The PDK used here is ASAP7 with modified .lib files: the timing, capacitance and power values were changed, while the .lef, .gds and wire RC files are unchanged. All results below are for the modified .lib, and differ from what the original PDK gives.

### config.mk
export PLATFORM = asap7
export DESIGN_NAME = control_unit
export DESIGN_NICKNAME = d
export VERILOG_FILES = /design/src/rtl/control_unit.sv
export SDC_FILE = /design/constraint.sdc
export NUM_CORES = 1
export LEC_CHECK = 0
export BC_NLDM_LIB_FILES = /design/modified/asap7sc7p5t_AO_RVT_FF_nldm_211120.lib /design/modified/asap7sc7p5t_INVBUF_RVT_FF_nldm_220122.lib /design/modified/asap7sc7p5t_OA_RVT_FF_nldm_211120.lib /design/modified/asap7sc7p5t_SIMPLE_RVT_FF_nldm_211120.lib /design/modified/asap7sc7p5t_SEQ_RVT_FF_nldm_220123.lib
export BUFFER_PORTS_ARGS = -buffer_cell BUFx2_ASAP7_75t_R
export CAP_MARGIN = 20
export CORE_MARGIN = 3
export CORE_UTILIZATION = 40
export CORNER = BC
export DETAILED_ROUTE_END_ITERATION = 8
export PLACE_DENSITY = 0.88
export SLEW_MARGIN = 20
export SYNTH_ARGS = -nofsm -noshare
export SYNTH_HDL_FRONTEND = slang
export SYNTH_SLANG_ARGS = --single-unit
### constraint.sdc
# times in ps, capacitances in fF
create_clock -name Clock -period 230 [get_ports Clock]
set_input_delay 46 -clock Clock [delete_from_list [all_inputs] [get_ports Clock]]
set_output_delay 46 -clock Clock [all_outputs]
set_load 1 [all_outputs]
### src/rtl/control_unit.sv
// Moore control unit for a simple multi-cycle datapath.
// Sequences fetch, decode, ALU and mul/div execute steps, with halt support.
module control_unit (
    input  logic        Clock,
    input  logic        Clear,
    input  logic [31:0] IR,
    input  logic        Stop,
    output logic        PCout,
    output logic        MARin,
    output logic        IncPC,
    output logic        PCin,
    output logic        Read,
    output logic        MDRin,
    output logic        MDRout,
    output logic        IRin,
    output logic        Gra,
    output logic        Grb,
    output logic        Grc,
    output logic        Rin,
    output logic        Rout,
    output logic        Yin,
    output logic        Zin,
    output logic        Zlowout,
    output logic        Zhighout,
    output logic        LOin,
    output logic        HIin,
    output logic [4:0]  opcode,
    output logic        Run
);

    typedef enum logic [3:0] {
        S_RST,
        S_T0,
        S_T1,
        S_T2,
        S_DEC,
        S_A3,
        S_A4,
        S_A5,
        S_M3,
        S_M4,
        S_M5,
        S_M6,
        S_HALT
    } state_t;

    localparam logic [4:0] OP_ADD  = 5'b00011;
    localparam logic [4:0] OP_ROL  = 5'b01011;
    localparam logic [4:0] OP_MUL  = 5'b01111;
    localparam logic [4:0] OP_DIV  = 5'b10000;
    localparam logic [4:0] OP_HALT = 5'b11011;

    state_t     state_q;
    state_t     state_d;
    state_t     boundary_next;
    logic [4:0] ir_op;
    logic       is_alu;
    logic       is_muldiv;
    logic       is_halt;
    logic       unused_ir;

    assign ir_op     = IR[31:27];
    assign unused_ir = ^IR[26:0];

    assign is_alu    = (ir_op >= OP_ADD) && (ir_op <= OP_ROL);
    assign is_muldiv = (ir_op == OP_MUL) || (ir_op == OP_DIV);
    assign is_halt   = (ir_op == OP_HALT);

    // Stop is only honoured where one instruction ends and the next would begin.
    assign boundary_next = Stop ? S_HALT : S_T0;

    always_ff @(posedge Clock or negedge Clear) begin
        if (!Clear) begin
            state_q <= S_RST;
        end else begin
            state_q <= state_d;
        end
    end

    always_comb begin
        state_d  = state_q;
        PCout    = 1'b0;
        MARin    = 1'b0;
        IncPC    = 1'b0;
        PCin     = 1'b0;
        Read     = 1'b0;
        MDRin    = 1'b0;
        MDRout   = 1'b0;
        IRin     = 1'b0;
        Gra      = 1'b0;
        Grb      = 1'b0;
        Grc      = 1'b0;
        Rin      = 1'b0;
        Rout     = 1'b0;
        Yin      = 1'b0;
        Zin      = 1'b0;
        Zlowout  = 1'b0;
        Zhighout = 1'b0;
        LOin     = 1'b0;
        HIin     = 1'b0;
        opcode   = 5'b00000;
        Run      = 1'b1;

        unique case (state_q)
            S_RST: begin
                Run     = 1'b0;
                state_d = S_T0;
            end
            S_T0: begin
                PCout   = 1'b1;
                MARin   = 1'b1;
                IncPC   = 1'b1;
                PCin    = 1'b1;
                state_d = S_T1;
            end
            S_T1: begin
                Read    = 1'b1;
                MDRin   = 1'b1;
                state_d = S_T2;
            end
            S_T2: begin
                MDRout  = 1'b1;
                IRin    = 1'b1;
                state_d = S_DEC;
            end
            S_DEC: begin
                if (is_alu) begin
                    state_d = S_A3;
                end else if (is_muldiv) begin
                    state_d = S_M3;
                end else if (is_halt) begin
                    state_d = S_HALT;
                end else begin
                    state_d = boundary_next;
                end
            end
            S_A3: begin
                Grb     = 1'b1;
                Rout    = 1'b1;
                Yin     = 1'b1;
                state_d = S_A4;
            end
            S_A4: begin
                Grc     = 1'b1;
                Rout    = 1'b1;
                Zin     = 1'b1;
                opcode  = ir_op;
                state_d = S_A5;
            end
            S_A5: begin
                Zlowout = 1'b1;
                Gra     = 1'b1;
                Rin     = 1'b1;
                state_d = boundary_next;
            end
            // mul/div takes ra as first operand and writes HI/LO, not a register
            S_M3: begin
                Gra     = 1'b1;
                Rout    = 1'b1;
                Yin     = 1'b1;
                state_d = S_M4;
            end
            S_M4: begin
                Grb     = 1'b1;
                Rout    = 1'b1;
                Zin     = 1'b1;
                opcode  = ir_op;
                state_d = S_M5;
            end
            S_M5: begin
                Zlowout = 1'b1;
                LOin    = 1'b1;
                state_d = S_M6;
            end
            S_M6: begin
                Zhighout = 1'b1;
                HIin     = 1'b1;
                state_d  = boundary_next;
            end
            S_HALT: begin
                Run     = 1'b0;
                state_d = S_HALT;
            end
            default: begin
                Run     = 1'b0;
                state_d = S_RST;
            end
        endcase
    end

endmodule

### asap7_excerpts/config.mk
# Some lines of asap7/config.mk
# A value set with ?= is a default, which the design's own settings replace.
export DONT_USE_CELLS          = *x1p*_ASAP7* *xp*_ASAP7*
export DONT_USE_CELLS          += SDF* ICG*
export MIN_ROUTING_LAYER       ?= M2
export MIN_CLK_ROUTING_LAYER   ?= M4
export MAX_ROUTING_LAYER       ?= M7
### asap7_excerpts/tech.lef
# Some lines of asap7/lef/asap7_tech_1x_201209.lef
LAYER M1
  TYPE ROUTING ;
  DIRECTION VERTICAL ;
  PITCH 0.036 ;
  WIDTH 0.018 ;
END M1
LAYER M2
  TYPE ROUTING ;
  DIRECTION HORIZONTAL ;
  WIDTH 0.018 ;
  PITCH 0.045 0.036 ;
END M2
LAYER M3
  TYPE ROUTING ;
  DIRECTION VERTICAL ;
  PITCH 0.036 ;
  WIDTH 0.018 ;
END M3
LAYER M4
  TYPE ROUTING ;
  DIRECTION HORIZONTAL ;
  PITCH 0.048 ;
  WIDTH 0.024 ;
END M4
LAYER M5
  TYPE ROUTING ;
  DIRECTION VERTICAL ;
  PITCH 0.048 ;
  WIDTH 0.024 ;
END M5
LAYER M6
  TYPE ROUTING ;
  DIRECTION HORIZONTAL ;
  PITCH 0.064 ;
  WIDTH 0.032 ;
END M6
LAYER M7
  TYPE ROUTING ;
  DIRECTION VERTICAL ;
  PITCH 0.064 ;
  WIDTH 0.032 ;
  TYPE ROUTING ;
  DIRECTION VERTICAL ;
END M7
# Some lines of asap7/lef/asap7sc7p5t_28_R_1x_220121a.lef
SITE asap7sc7p5t
  CLASS CORE ;
  SIZE 0.054 BY 0.270 ;
END asap7sc7p5t
### asap7_excerpts/setRC.tcl
# Some lines of asap7/setRC.tcl
# Resistance in kohm and capacitance in fF, per um of wire. Final timing uses extracted values instead.
set_layer_rc -layer M2 -resistance 4.62311E-02 -capacitance 1.84542E-01
set_layer_rc -layer M3 -resistance 3.63251E-02 -capacitance 1.53955E-01
set_layer_rc -layer M4 -resistance 2.03083E-02 -capacitance 1.89434E-01
set_layer_rc -layer M5 -resistance 1.93005E-02 -capacitance 1.71593E-01
set_layer_rc -layer M6 -resistance 1.18619E-02 -capacitance 1.76146E-01
set_layer_rc -layer M7 -resistance 1.25311E-02 -capacitance 1.47030E-01
set_wire_rc -signal -resistance 3.23151E-02 -capacitance 1.73323E-01
set_wire_rc -clock -resistance 5.13971E-02 -capacitance 1.44549E-01
### asap7_excerpts/modified/cells.lib
/* modified .lib: these are not the original PDK's values */
/* An excerpt, not the whole library; the values are the modified ones that the flow read. It holds,
   for a selection of cell families, the type with the most total area after synthesis of the first
   run. Some cells of the worst setup path after synthesis of the first run are included. Delay
   tables are given for some arcs of that path, cut to the rows and columns near its slews and
   loads. The other tables are samples, cut to their first index points. Units and nominal
   conditions, the same in each file, are given once. Everything else is left out. */
/* /design/modified/asap7sc7p5t_AO_RVT_FF_nldm_211120.lib (modified) */
library (asap7sc7p5t_AO_RVT_FF_nldm_211120) {
  delay_model : table_lookup;
  capacitive_load_unit (1,ff);
  leakage_power_unit : "1pW";
  time_unit : "1ps";
  voltage_unit : "1V";
  nom_voltage : 0.77;
  lu_table_template (delay_template_7x7_x1) {
    variable_1 : input_net_transition;
    variable_2 : total_output_net_capacitance;
  }
  power_lut_template (power_template_7x7_x1) {
    variable_1 : input_transition_time;
    variable_2 : total_output_net_capacitance;
  }
  cell (AO21x1_ASAP7_75t_R) {
    area : 0.08748;
    leakage_power () {
      value : 54.9501;
    }
    pin (Y) {
      direction : output;
      function : "(A1 * A2) + (B)";
      internal_power () {
        related_pin : "B";
        when : "(!A1 * !A2)";
        rise_power (power_template_7x7_x1) {
          index_1 ("5, 10");
          index_2 ("0.72, 1.44, 2.88");
          values ( \
            "0.129546, 0.13564, 0.140925", \
            "0.123325, 0.12834, 0.133811" \
          );
        }
      }
    }
    pin (A1) {
      direction : input;
      capacitance : 0.452606;
      rise_capacitance : 0.452606;
      fall_capacitance : 0.446466;
    }
    pin (A2) {
      direction : input;
      capacitance : 0.462946;
      rise_capacitance : 0.462946;
      fall_capacitance : 0.462821;
    }
    pin (B) {
      direction : input;
      capacitance : 0.463158;
      rise_capacitance : 0.457577;
      fall_capacitance : 0.463158;
    }
  }
  cell (AO21x2_ASAP7_75t_R) {
    area : 0.10206;
    pin (Y) {
      direction : output;
      function : "(A1 * A2) + (B)";
      timing () {
        related_pin : "A1";
        timing_sense : positive_unate;
        timing_type : combinational;
        cell_fall (delay_template_7x7_x1) {
          index_1 ("5, 10, 20");
          index_2 ("1.44, 2.88");
          values ( \
            "19.5599, 22.3493", \
            "21.1317, 23.9167", \
            "24.6986, 27.4355" \
          );
        }
      }
    }
    pin (A1) {
      direction : input;
      capacitance : 0.452334;
      rise_capacitance : 0.452334;
      fall_capacitance : 0.447422;
    }
    pin (A2) {
      direction : input;
      capacitance : 0.463957;
      rise_capacitance : 0.463902;
      fall_capacitance : 0.463957;
    }
    pin (B) {
      direction : input;
      capacitance : 0.464142;
      rise_capacitance : 0.45889;
      fall_capacitance : 0.464142;
    }
  }
}
/* /design/modified/asap7sc7p5t_INVBUF_RVT_FF_nldm_220122.lib (modified) */
library (asap7sc7p5t_INVBUF_RVT_FF_nldm_211120) {
  lu_table_template (delay_template_7x7_x1) {
    variable_1 : input_net_transition;
    variable_2 : total_output_net_capacitance;
  }
  cell (BUFx2_ASAP7_75t_R) {
    area : 0.0729;
    leakage_power () {
      value : 58.2757;
    }
    pin (Y) {
      direction : output;
      function : "A";
    }
    pin (A) {
      direction : input;
      capacitance : 0.519338;
      rise_capacitance : 0.519338;
      fall_capacitance : 0.519035;
    }
  }
  cell (BUFx4f_ASAP7_75t_R) {
    area : 0.11664;
    pin (Y) {
      direction : output;
      function : "A";
      timing () {
        related_pin : "A";
        timing_sense : positive_unate;
        timing_type : combinational;
        cell_rise (delay_template_7x7_x1) {
          index_1 ("10, 20, 40");
          index_2 ("2.88, 5.76, 11.52, 23.04");
          values ( \
            "17.3448, 20.2137, 25.3569, 35.1265", \
            "20.6419, 23.5188, 28.6393, 38.3743", \
            "25.0478, 28.0186, 33.2527, 43.0229" \
          );
        }
      }
    }
    pin (A) {
      direction : input;
      capacitance : 0.980955;
      rise_capacitance : 0.980955;
      fall_capacitance : 0.980451;
    }
  }
  cell (INVx1_ASAP7_75t_R) {
    area : 0.04374;
    leakage_power () {
      value : 19.5697;
    }
    pin (Y) {
      direction : output;
      function : "!A";
      timing () {
        related_pin : "A";
        timing_sense : negative_unate;
        timing_type : combinational;
        cell_fall (delay_template_7x7_x1) {
          index_1 ("10, 20, 40");
          index_2 ("1.44, 2.88");
          values ( \
            "7.46051, 10.6875", \
            "9.55059, 13.4974", \
            "12.2357, 17.5726" \
          );
        }
      }
    }
    pin (A) {
      direction : input;
      capacitance : 0.615344;
      rise_capacitance : 0.61531;
      fall_capacitance : 0.615344;
    }
  }
}
/* /design/modified/asap7sc7p5t_OA_RVT_FF_nldm_211120.lib (modified) */
library (asap7sc7p5t_OA_RVT_FF_nldm_211120) {
  lu_table_template (delay_template_7x7_x1) {
    variable_1 : input_net_transition;
    variable_2 : total_output_net_capacitance;
  }
  cell (OA21x2_ASAP7_75t_R) {
    area : 0.10206;
    leakage_power () {
      value : 86.4269;
    }
    pin (Y) {
      direction : output;
      function : "(A1 * B) + (A2 * B)";
      timing () {
        related_pin : "A1";
        timing_sense : positive_unate;
        timing_type : combinational;
        cell_rise (delay_template_7x7_x1) {
          index_1 ("5, 10");
          index_2 ("1.44, 2.88");
          values ( \
            "10.8883, 12.65", \
            "11.9057, 13.6678" \
          );
        }
      }
    }
    pin (A1) {
      direction : input;
      capacitance : 0.649275;
      rise_capacitance : 0.640626;
      fall_capacitance : 0.649275;
    }
    pin (A2) {
      direction : input;
      capacitance : 0.680915;
      rise_capacitance : 0.680915;
      fall_capacitance : 0.680842;
    }
    pin (B) {
      direction : input;
      capacitance : 0.668137;
      rise_capacitance : 0.668137;
      fall_capacitance : 0.660715;
    }
  }
}
/* /design/modified/asap7sc7p5t_SIMPLE_RVT_FF_nldm_211120.lib (modified) */
library (asap7sc7p5t_SIMPLE_RVT_FF_nldm_250407) {
  lu_table_template (delay_template_7x7) {
    variable_1 : input_net_transition;
    variable_2 : total_output_net_capacitance;
  }
  power_lut_template (power_template_7x7) {
    variable_1 : input_transition_time;
    variable_2 : total_output_net_capacitance;
  }
  cell (AND2x2_ASAP7_75t_R) {
    area : 0.08748;
    pin (Y) {
      direction : output;
      function : "(A * B)";
      timing () {
        related_pin : "B";
        timing_sense : positive_unate;
        timing_type : combinational;
        cell_fall (delay_template_7x7) {
          index_1 ("5, 10, 20, 40");
          index_2 ("1.44, 2.88");
          values ( \
            "12.9543, 15.0405", \
            "14.4815, 16.5679", \
            "17.4557, 19.5279", \
            "21.929, 24.1322" \
          );
        }
      }
    }
    pin (A) {
      direction : input;
      capacitance : 0.571182;
      rise_capacitance : 0.571182;
      fall_capacitance : 0.559778;
    }
    pin (B) {
      direction : input;
      capacitance : 0.582781;
      rise_capacitance : 0.5819;
      fall_capacitance : 0.582781;
    }
  }
  cell (AND2x4_ASAP7_75t_R) {
    area : 0.1458;
    cell_leakage_power : 140.743;
    leakage_power () {
      value : 140.743;
    }
    pin (Y) {
      direction : output;
      function : "(A * B)";
      internal_power () {
        related_pin : "B";
        rise_power (power_template_7x7) {
          index_1 ("5, 10, 20");
          index_2 ("2.88, 5.76, 11.52");
          values ( \
            "0.887408, 0.917352, 0.946928", \
            "0.874304, 0.902952, 0.93364", \
            "0.859096, 0.878864, 0.903592" \
          );
        }
      }
    }
    pin (A) {
      direction : input;
      capacitance : 1.13957;
      rise_capacitance : 1.13957;
      fall_capacitance : 1.11674;
    }
    pin (B) {
      direction : input;
      capacitance : 1.09817;
      rise_capacitance : 1.09622;
      fall_capacitance : 1.09817;
    }
  }
  cell (NAND2x1_ASAP7_75t_R) {
    area : 0.08748;
    cell_leakage_power : 51.116;
    leakage_power () {
      value : 51.116;
    }
    pin (Y) {
      direction : output;
      function : "(!A) + (!B)";
      timing () {
        related_pin : "A";
        timing_sense : negative_unate;
        timing_type : combinational;
        cell_rise (delay_template_7x7) {
          index_1 ("5, 10, 20");
          index_2 ("0.72, 1.44, 2.88");
          values ( \
            "8.22024, 10.3426, 14.4683", \
            "9.95762, 12.0927, 16.2464", \
            "13.032, 15.5724, 19.8898" \
          );
        }
      }
    }
    pin (A) {
      direction : input;
      capacitance : 0.787655;
      rise_capacitance : 0.787655;
      fall_capacitance : 0.763076;
    }
    pin (B) {
      direction : input;
      capacitance : 0.788801;
      rise_capacitance : 0.787626;
      fall_capacitance : 0.788801;
    }
  }
  cell (NOR2x1_ASAP7_75t_R) {
    area : 0.08748;
    cell_leakage_power : 28.4412;
    leakage_power () {
      value : 28.4412;
    }
    pin (Y) {
      direction : output;
      function : "(!A * !B)";
      timing () {
        related_pin : "A";
        timing_sense : negative_unate;
        timing_type : combinational;
        cell_rise (delay_template_7x7) {
          index_1 ("5, 10, 20");
          index_2 ("0.72, 1.44, 2.88");
          values ( \
            "4.73646, 6.05516, 8.63438", \
            "5.58723, 6.94802, 9.54015", \
            "6.68329, 8.30574, 11.186" \
          );
        }
      }
    }
    pin (A) {
      direction : input;
      capacitance : 1.04586;
      rise_capacitance : 1.01064;
      fall_capacitance : 1.04586;
    }
    pin (B) {
      direction : input;
      capacitance : 1.06002;
      rise_capacitance : 1.06002;
      fall_capacitance : 1.05814;
    }
  }
  cell (OR2x6_ASAP7_75t_R) {
    area : 0.17496;
    pin (Y) {
      direction : output;
      function : "(A) + (B)";
      timing () {
        related_pin : "A";
        timing_sense : positive_unate;
        timing_type : combinational;
        cell_fall (delay_template_7x7) {
          index_1 ("5, 10");
          index_2 ("2.88, 5.76");
          values ( \
            "16.6348, 18.4952", \
            "18.0243, 19.8802" \
          );
        }
      }
    }
    pin (A) {
      direction : input;
      capacitance : 1.17974;
      rise_capacitance : 1.17974;
      fall_capacitance : 1.17877;
    }
    pin (B) {
      direction : input;
      capacitance : 1.1747;
      rise_capacitance : 1.14837;
      fall_capacitance : 1.1747;
    }
  }
  cell (OR3x1_ASAP7_75t_R) {
    area : 0.08748;
    cell_leakage_power : 42.956;
    leakage_power () {
      value : 42.956;
    }
    pin (Y) {
      direction : output;
      function : "(A) + (B) + (C)";
    }
    pin (A) {
      direction : input;
      capacitance : 0.692917;
      rise_capacitance : 0.692917;
      fall_capacitance : 0.691615;
    }
    pin (B) {
      direction : input;
      capacitance : 0.649978;
      rise_capacitance : 0.637548;
      fall_capacitance : 0.649978;
    }
    pin (C) {
      direction : input;
      capacitance : 0.685044;
      rise_capacitance : 0.671153;
      fall_capacitance : 0.685044;
    }
  }
  cell (TIEHIx1_ASAP7_75t_R) {
    area : 0.04374;
    cell_leakage_power : 0.492962;
    leakage_power () {
      value : 0.492962;
    }
    pin (H) {
      direction : output;
      function : "1";
    }
  }
  cell (XOR2x2_ASAP7_75t_R) {
    area : 0.16038;
    cell_leakage_power : 59.9336;
    leakage_power () {
      value : 59.9336;
    }
    pin (Y) {
      direction : output;
      function : "(A * !B) + (!A * B)";
      timing () {
        related_pin : "A";
        timing_sense : non_unate;
        timing_type : combinational;
        cell_rise (delay_template_7x7) {
          index_1 ("5, 10, 20");
          index_2 ("1.44, 2.88, 5.76");
          values ( \
            "21.3585, 23.7489, 27.8181", \
            "22.7152, 25.1094, 29.1778", \
            "25.0748, 27.471, 31.5419" \
          );
        }
      }
    }
    pin (A) {
      direction : input;
      capacitance : 1.04562;
      rise_capacitance : 0.964655;
      fall_capacitance : 1.04562;
    }
    pin (B) {
      direction : input;
      capacitance : 1.13583;
      rise_capacitance : 1.13583;
      fall_capacitance : 1.12896;
    }
  }
}
/* /design/modified/asap7sc7p5t_SEQ_RVT_FF_nldm_220123.lib (modified) */
library (asap7sc7p5t_SEQ_RVT_FF_nldm_220123) {
  lu_table_template (delay_template_7x7) {
    variable_1 : input_net_transition;
    variable_2 : total_output_net_capacitance;
  }
  power_lut_template (passive_power_template_7x1) {
    variable_1 : input_transition_time;
  }
  cell (DFFASRHQNx1_ASAP7_75t_R) {
    area : 0.37908;
    leakage_power () {
      value : 104.869;
    }
    pin (QN) {
      direction : output;
      function : "IQN";
      timing () {
        related_pin : "CLK";
        timing_sense : non_unate;
        timing_type : rising_edge;
        cell_rise (delay_template_7x7) {
          index_1 ("5, 10");
          index_2 ("1.44, 2.88");
          values ( \
            "29.5473, 33.8029", \
            "30.6607, 34.9184" \
          );
        }
      }
    }
    pin (CLK) {
      direction : input;
      capacitance : 0.392459;
      rise_capacitance : 0.392459;
      fall_capacitance : 0.392307;
      internal_power () {
        when : "(!D * !RESETN * !SETN * !QN)";
        rise_power (passive_power_template_7x1) {
          index_1 ("5, 10");
          values ( \
            "0.36126, 0.356033" \
          );
        }
      }
    }
    pin (D) {
      direction : input;
      capacitance : 0.486275;
      rise_capacitance : 0.486275;
      fall_capacitance : 0.483999;
    }
    pin (RESETN) {
      direction : input;
      capacitance : 0.626269;
      rise_capacitance : 0.626269;
      fall_capacitance : 0.624236;
    }
    pin (SETN) {
      direction : input;
      capacitance : 0.908279;
      rise_capacitance : 0.906446;
      fall_capacitance : 0.908279;
    }
    ff (IQN,IQNN) {
      clear : "!SETN";
      clocked_on : "CLK";
      next_state : "!D";
      preset : "!RESETN";
    }
  }
}
The following results are with the modified .lib, not the original.
## After elaboration in Yosys (flattened, before gate mapping)

Cells that the tools add are included.

- Logic and storage cells: 49
- Output and inout port bits: 25
- Register bits after elaboration: 4
- Input port bits: 35
- ROM bits: 0
- Memory bits (writable): 0
- Memories kept: 0
- Bits in latches: 0

- Reductions and logical operators: 11
- Muxes and demuxes: 20
- Add/subtract/negate cells: 0
- Equality and inequality tests: 15
- Div/mod/pow operators: 0
- Bitwise gates (word level): 0
- Multipliers: 0
- Shifts and indexed selects: 0
- Magnitude comparators: 2

Operator list:

| cell | count |
|---|---|
| $pmux 4 s12 | 1 |
| $eq 4x4->1 const B | 5 |
| $eq 4x3->1 const B | 4 |
| $mux 4 | 4 |
| $mux 1 | 14 |
| $reduce_or 2->1 | 6 |
| $reduce_or 11->1 | 1 |
| $eq 5x5->1 const B | 2 |
| $eq 4x2->1 const B | 2 |
| $eq 5x4->1 const B | 1 |
| $ge 5x2->1 const B | 1 |
| $le 5x4->1 const B | 1 |
| $mux 5 | 1 |
| $eq 4x1->1 const B | 1 |
| $logic_not 4->1 | 1 |
| $reduce_or 4->1 | 1 |
| $logic_and 1x1->1 | 1 |
| $logic_or 1x1->1 | 1 |

## Logic depth before layout (Yosys ltp)

Gate-level depths: netlist of the first run.

- Word-level depth: 5
- Depth in mapped cells: 7
- Depth with buffers taken out: 5

## Worst setup path before layout of the first run

OpenSTA, ideal clock, no wires.

- Kind: reg2out
- From: register state_q[3]
- To: output Rout
- Arrival time: 137.9 ps
- Path buffers: 2
- Required time: 184.0 ps
- Cell stages (with the launch flop): 7
- Slack: 46.1 ps
- Cells stage by stage: DFFASRHQNx1 > BUFx4f > INVx1 > AND2x2 > AO21x2 > BUFx12f > OR2x6

- Cells in the longest elaborated chain, start to end: 3
- Elaborated cells between the ends (all ways): 6
- Classes of those cells: eq/ne (4); mux (1); reduce/logical (1)

Ends and longest elaborated chain:

| element | line | source |
|---|---|---|
| start: declaration | 53 | `state_t state_q;` |
| start signal: assignment | 76 | `state_q <= state_d;` |
| $eq 4x4->1 or $eq 4x3->1 (tied branches) | 104 | `unique case (state_q)` |
| $reduce_or 4->1 (no line) * | -- |  |
| $mux 1 * | 104 |  |
| end: declaration | 20 | `output logic Rout,` |

Every way passes the cells marked *; elsewhere a longest branch is shown, timed or not.

## Worst setup path after layout of the first run

- From: register state_q[2]
- To: output Rout

Same word-level chain as after synthesis.

## The excerpt's cells in the synthesized netlist of the first run

Cells by type:

| library cell | count | area of all instances (sq um) |
|---|---|---|
| DFFASRHQNx1 | 4 | 1.516 |
| AND2x4 | 8 | 1.166 |
| AND2x2 | 9 | 0.787 |
| AO21x1 | 6 | 0.525 |
| BUFx2 | 7 | 0.510 |
| OA21x2 | 5 | 0.510 |
| NAND2x1 | 5 | 0.437 |
| OR3x1 | 4 | 0.350 |
| NOR2x1 | 3 | 0.262 |
| INVx1 | 5 | 0.219 |
| OR2x6 | 1 | 0.175 |
| XOR2x2 | 1 | 0.160 |
| BUFx4f | 1 | 0.117 |
| AO21x2 | 1 | 0.102 |
| TIEHIx1 | 1 | 0.044 |
| other types (14) | 23 | 2.785 |
| total | 84 | 9.667 |

## Slew, load and delay along the worst setup path after synthesis of the first run

OpenSTA, ideal clock, no wires.

- Kind: reg2out
- Clock arrival at the launching flip-flop: 0.0 ps

Arcs:

| library cell | timing arc | edge in and out | slew at the input (ps) | fanout | load (fF) | arc delay (ps) | output arrival (ps) |
|---|---|---|---|---|---|---|---|
| DFFASRHQNx1 | CLK to QN | rise to rise | 0.0 | 2 | 2.08 | 30.3 | 30.3 |
| BUFx4f | A to Y | rise to rise | 16.4 | 10 | 6.63 | 23.1 | 53.4 |
| INVx1 | A to Y | rise to fall | 16.5 | 3 | 1.80 | 9.7 | 63.2 |
| AND2x2 | B to Y | fall to fall | 12.0 | 5 | 2.62 | 16.8 | 79.9 |
| AO21x2 | A1 to Y | fall to fall | 9.4 | 1 | 2.34 | 22.7 | 102.6 |
| BUFx12f | A to Y | fall to fall | 11.6 | 7 | 7.67 | 18.6 | 121.3 |
| OR2x6 | A to Y | fall to fall | 9.4 | 1 | 1.00 | 16.6 | 137.9 |

- Arrival time: 137.9 ps
- Required time: 184.0 ps
- Slack: 46.1 ps

The following results are with the modified .lib, not the original.
==> results of run 1 <==
[power by group through the flow]
stage	Sequential [W]	Combinational (W)	Clock, W
6_report	0.0000735	0.000337	0.0000295
5_1_grt	0.0000747	0.000357	0.0000308
4_1_cts	0.0000734	0.000334	0.0000295
3_5_place_dp	0.0000858	0.000310	0
3_3_place_gp	0.0000854	0.000306	0
2_1_floorplan	0.0000617	0.000283	0
[through the flow]
| step | setup WS, ps | power [W] | cell area (um^2) |
|---|---|---|---|
| CTS | 0.0787 | 0.000437 | 12.4 |
| finish | 5.79 | 0.000440 | 12.6 |
| global placement | 30.4 | 0.000391 | 12.0 |
| global route | 1.50 | 0.000462 | 12.6 |
| floorplan | 46.1 | 0.000345 | 9.80 |
| detailed placement | 30.3 | 0.000395 | 12.0 |
[logic make-up after synthesis]
| kind of cell | after synthesis | synth area share (%) |
|---|---|---|
| AO/OA/AOI/OAI | 21 | 23.8 |
| XOR/XNOR | 1 | 1.66 |
| buffers and inverters | 18 | 16.3 |
| flip-flops | 4 | 15.7 |
| other | 1 | 0.452 |
| AND/OR/NAND/NOR | 39 | 42.1 |
[worst max-delay path: stages, from the launching register on]
cell,delay [ps]
DFFASRHQNx1,42
BUFx6f,25
AND3x1,11
AO21x1,19
AND2x2,15
OR2x6,16
BUFx2,17
[layout make-up]
cell class / instances / share of cell area, %
clock buffers: 3 / 1.74
well taps: 34 / 7.89
inverters: 7 / 3.13
repair buffers: 36 / 21.8
multi-input cells: 61 / 52.0
tie cells: 4 / 1.39
flip-flops and latches: 4 / 12.1
[path summary, 6_finish.rpt]
kind | from | endpoint | cells after the start
worst min-delay path | Clear | state_q[3] | 1
worst max-delay path | state_q[2] | Rout | 6
worst max register to register | state_q[1] | state_q[2] | 5
min in group Clock | state_q[0] | state_q[3] | 2
worst min register to register | state_q[0] | state_q[3] | 2
max in group asynchronous | Clear | state_q[2] | 1
[cell usage in the layout, fill, tap and decap left out]
cell type    count
BUFx3            3
AO221x1          1
XOR2x2           1
OA222x2          1
AND3x1           6
OA21x2           5
OR2x2            1
NAND3x1          1
BUFx2           35
BUFx6f           1
OR2x4            1
NAND2x1          5
AO21x2           1
INVx5            1
NOR2x1           3
AND2x4           8
AND2x2           9
OA22x2           1
AO21x1           6
AO32x1           1
INVx3            1
TIEHIx1          4
OA211x2          3
OR3x1            4
AOI21x1          2
INVx1            5
DFFASRHQNx1      4
OR2x6            1
[layer usage]
metal | track usage (%) | vias to the layer above | share of wire, %
M4 | 2.18 | 14 | 17
M1 | - | 334 | -
M2 | 4.48 | 428 | 32
M3 | 4.63 | 58 | 43
M6 | 0 | 0 | 0
M5 | 1.73 | 0 | 7.1
M7 | 0 | - | 0
[timing repair]
item                                    CTS  global route
setup buffers                             2             1
resized for setup                         0             2
hold buffers                              0             0
pin swaps                                 0             1
endpoints found under the setup margin    1             1
==> flow_metrics.env, run 1 <==
export IMPL_status="completed"
export IMPL_final_min_clock_period_ps=224
export IMPL_overflow=0
export IMPL_ios=60
export IMPL_wl_per_cell_um=1.80
export IMPL_crit_path_end_kind="output pin"
export IMPL_tns_ps=0
export IMPL_dr_pass1_iters=2
export IMPL_p_leak_nw=5.75
export IMPL_multi_input_area_um2=6.53
export IMPL_yosysTopAreaCell="DFFASRHQNx1"
export IMPL_switching_share_pct=40.3
export IMPL_grt_use_total_pct=2.62
export IMPL_place_inst=143
export IMPL_m3_wirelength_um=114
export IMPL_yosys_cell_count_top_type="AND2x2"
export IMPL_top_register="state_q"
export IMPL_wl_m4_um=46
export IMPL_synth_ff_type="DFFASRHQNx1"
export IMPL_hold_violations=0
export IMPL_seq_area_frac_synth_pct=15.7
export IMPL_cp_start_kind="flip-flop"
export IMPL_syn_inst=84
export IMPL_syn_to_final_growth_pct=30.0
export IMPL_final_cells=149
export IMPL_cts_buffer_depth=2
export IMPL_postLayoutCoreUtil_pct=56.3
export IMPL_hp_class="input pin to asynchronous set/reset pin"
export IMPL_peakVddDrop_mv=12.2
export IMPL_tightest_slew_ps=35.1
export IMPL_clock_sinks=4
export IMPL_cts_root_buf="BUFx2"
export IMPL_finalWeightedCongestion=0.483
export IMPL_fp_coreArea_um2=22.3
export IMPL_vias_per_cell=5.60
export IMPL_netlist_top_cells_count="AND2x2 (9), AND2x4 (8), BUFx2 (7), AND3x1 (6), AO21x1 (6)"
export IMPL_ant_nets=0
export IMPL_synth_distinct_cells=29
export IMPL_top_regs="state_q x4"
export IMPL_grt_pass1_wl_um=398
export IMPL_drt_iter0_drc=45
export IMPL_clock_power_share_pct=6.7
export IMPL_async_flop_share_pct=100
export IMPL_synth_area_leaders="DFFASRHQNx1 (16%), AND2x4 (12%), AND2x2 (8.1%), AND3x1 (5.4%), AO21x1 (5.4%)"
export IMPL_start_util_pct=43.3
export IMPL_routed_via_count=834
export IMPL_seqPwrFrac_pct=16.7
export IMPL_cp_data_arrival_time_ps=178
export IMPL_maxSlewViolCount=0
export IMPL_grt_pass1_vias=799
export IMPL_p_sw_w=0.000177
export IMPL_fillCellCount=129
export IMPL_clkTransAtPathRegs_ps=8
export IMPL_die_h_um=10.9
export IMPL_drv_cap=0
export IMPL_cts_htree_levels=1
export IMPL_finalSetupViolCount=0
export IMPL_ys_warnings_count=1
export IMPL_dieArea_um2=119
export IMPL_cts_tree="done"
export IMPL_grt_start_max_net_pins=9
export IMPL_whs_ps=16.1
export IMPL_synth_seq_cells=4
export IMPL_numPortBuffers=32
export IMPL_finClkSkew_ps=1.23
export IMPL_p_comb_share_pct=76.6
export IMPL_power_density_nw_per_um2=35000
export IMPL_rows=17
export IMPL_netlist_area_um2=9.67
export IMPL_path_class="flip-flop to output pin"
export IMPL_rsz0062_at_grt="false"
export IMPL_regArea_um2=1.52
export IMPL_clock_latency_ps=31
export IMPL_drcViolationCount=0
export IMPL_final_layout_size_suffix_gt1_share_pct=63.5
export IMPL_relSlewSlack_pct=89.0
export IMPL_cp_required_ps=184
export IMPL_die_w_um=10.9
export IMPL_crit_path_max_fanout=6
export IMPL_period_share_pct=97.5
export IMPL_m2Wirelength_um=87
export IMPL_yosys_area_top_type_share_pct=15.7
export IMPL_totalWireLength_um=268
export IMPL_regToRegSetupSlack_ps=92
export IMPL_fmax_ghz=4.46
export IMPL_largest_register_ffs=4
export IMPL_syn_area_per_cell_um2=0.115
export IMPL_cts_buffers=3
export IMPL_dp_hpwl_um=232
export IMPL_nets=152
export IMPL_p_int_w=0.000263
export IMPL_diodes=0
(Power assumes the default switching activity.)
==> run 2: changes to the inputs <==
--- a/config.mk
+++ b/config.mk
@@ -11,6 +11,7 @@
 export CORE_MARGIN = 3
 export CORE_UTILIZATION = 40
 export CORNER = BC
+export CTS_BUF_LIST = BUFx8_ASAP7_75t_R BUFx16f_ASAP7_75t_R
 export DETAILED_ROUTE_END_ITERATION = 8
 export PLACE_DENSITY = 0.88
 export SLEW_MARGIN = 20
The following results are with the modified .lib, not the original.
==> run 2 against run 1 <==
Against the previous run:
- power rose by 18%
- non-clock buffer count rose by 4
- die area did not move
- combinational power rose by 8.6%
- critical endpoint unchanged
- highest routed layer unchanged
==> flow_metrics.env, run 2 (same netlist as run 1, synthesis figures left out) <==
export IMPL_status="completed"
export IMPL_crit_path_end_kind="output pin"
export IMPL_clock_power_share_pct=15.8
export IMPL_diodes=0
export IMPL_drv_cap=0
export IMPL_numPortBuffers=32
export IMPL_cp_slowest_cell="DFFASRHQNx1"
export IMPL_ios=60
export IMPL_p_comb_share_pct=70.5
export IMPL_drt_iter0_drc=28
export IMPL_max_stage_delay_ps=42
export IMPL_hold_violations=0
export IMPL_crit_chain="BUFx6f > AND3x1 > AO21x1 > AND2x2 > OR2x6 > BUFx3"
export IMPL_finClkSkew_ps=0.512
export IMPL_crit_path_max_fanout=4
export IMPL_cp_required_ps=184
export IMPL_start_util_pct=43.3
export IMPL_routed_via_count=857
export IMPL_clock_latency_ps=38
export IMPL_dr_pass1_iters=2
export IMPL_final_common_cell="BUFx2"
export IMPL_mostFrequentLayoutCells="BUFx2 (31), AND2x2 (9), AND2x4 (8), BUFx3 (8)"
export IMPL_path_class="flip-flop to output pin"
export IMPL_hp_class="input pin to asynchronous set/reset pin"
export IMPL_maxSlewViolCount=0
export IMPL_period_share_pct=98.8
export IMPL_m2Wirelength_um=89
export IMPL_cp_start_kind="flip-flop"
export IMPL_grt_use_total_pct=2.64
export IMPL_grt_pass1_vias=807
export IMPL_drcViolationCount=0
export IMPL_multi_input_area_um2=6.53
export IMPL_die_w_um=10.9
export IMPL_top_register="state_q"
export IMPL_die_h_um=10.9
export IMPL_post_route_cell_area_um2=13.2
export IMPL_final_cells=153
export IMPL_syn_to_final_growth_pct=36.9
export IMPL_place_inst=143
export IMPL_cts_buffers=3
export IMPL_cts_buffer_depth=2
export IMPL_total_power_w=0.000519
export IMPL_rows=17
export IMPL_finalSetupViolCount=0
export IMPL_clkTransAtPathRegs_ps=8
export IMPL_grt_pass1_wl_um=401
export IMPL_totalWireLength_um=275
export IMPL_cts_root_buf="BUFx8"
export IMPL_highest_layer="M5"
export IMPL_fillCellCount=121
export IMPL_tightest_slew_ps=34.8
export IMPL_wl_per_cell_um=1.80
export IMPL_p_leak_nw=6.18
export IMPL_peakVddDrop_mv=13.4
export IMPL_p_int_w=0.000335
export IMPL_top_regs="state_q x4"
export IMPL_m3_wirelength_um=121
export IMPL_cts_hold_buf=0
export IMPL_overflow=0
export IMPL_cts_htree_levels=1
export IMPL_grt_start_max_net_pins=9
export IMPL_fp_coreArea_um2=22.3
export IMPL_clock_sinks=4
export IMPL_dpl_cell_area_um2=12.0
export IMPL_wl_m4_um=47
export IMPL_dieArea_um2=119
export IMPL_fmax_ghz=4.40
export IMPL_cts_tree="done"
export IMPL_cp_data_arrival_time_ps=181
export IMPL_largest_register_ffs=4
export IMPL_relSlewSlack_pct=89.1
export IMPL_regArea_um2=1.52
export IMPL_vias_per_cell=5.60
export IMPL_seqPwrFrac_pct=13.7
export IMPL_p_sw_w=0.000184
export IMPL_nets=156
export IMPL_ant_nets=0
export IMPL_switching_share_pct=35.4
export IMPL_final_min_clock_period_ps=227
export IMPL_dp_hpwl_um=232
export IMPL_power_density_nw_per_um2=39200
export IMPL_whs_ps=9.39
export IMPL_final_layout_size_suffix_gt1_share_pct=64.7
export IMPL_finalWeightedCongestion=0.483
==> run 2: cell count changes in the layout (fill, tap and decap cells not counted), sizes merged <==
cell / delta
BUF: +4
==> run 2: final timing paths <==
path	startpoint	to	slack, ps	cells after the start
max	state_q[2]	Rout	3	6
min	Clear	state_q[3]	9	1
max reg2reg	state_q[2]	state_q[2]	85	5
min reg2reg	state_q[0]	state_q[1]	54	2
max in group asynchronous	Clear	state_q[2]	213	1
min in group Clock	IR[30]	state_q[0]	50	3
==> run 2: layer usage <==
| metal | vias up | global-route usage, % |
|---|---|---|
| M5 | 0 | 1.50 |
| M4 | 13 | 2.18 |
| M3 | 57 | 4.78 |
| M6 | 0 | 0 |
| M1 | 342 | - |
| M7 | - | 0 |
| M2 | 445 | 4.62 |
==> run 2: critical path, delay by kind of cell (launching register included) <==
kind,cells,cell delay (ps)
AOI/OAI and AO/OA,1,19
and+or+nand+nor,3,42
DFF,1,42
buffers and inverters,2,38
==> run 2: timing repair <==
action / in CTS / in global routing
cloned: 0 / 0
setup endpoints to repair: 6 / 3
setup buffers: 5 / 2
pin swaps: 1 / 0
resized for setup: 1 / 1
==> run 2: per-stage QoR <==
stage / setup TNS (ps) / util (%) / setup slack, ps
after global placement: 0 / 53.9 / 30.4
after detailed placement: 0 / 53.9 / 30.3
after floorplan: 0 / - / 46.1
after global routing: -1.52 / 59.3 / -1.52
after CTS: 0 / 58.5 / 1.40
final: 0 / 59.3 / 2.80
==> run 2: power by group through the flow <==
stage	registers (W)	clock network [W]	logic, W
detailed placement	0.0000858	0	0.000310
floorplan	0.0000617	0	0.000283
global placement	0.0000854	0	0.000306
CTS	0.0000732	0.0000820	0.000354
finish	0.0000712	0.0000819	0.000366
global route	0.0000727	0.0000844	0.000385
==> run 2: area by class of cell <==
class                   instances  area share [%]
multi-input cells              61            49.3
repair buffers                 40            23.5
flip-flops and latches          4            11.5
well taps                      34            7.49
clock buffers                   3            3.96
inverters                       7            2.97
tie cells                       4            1.32
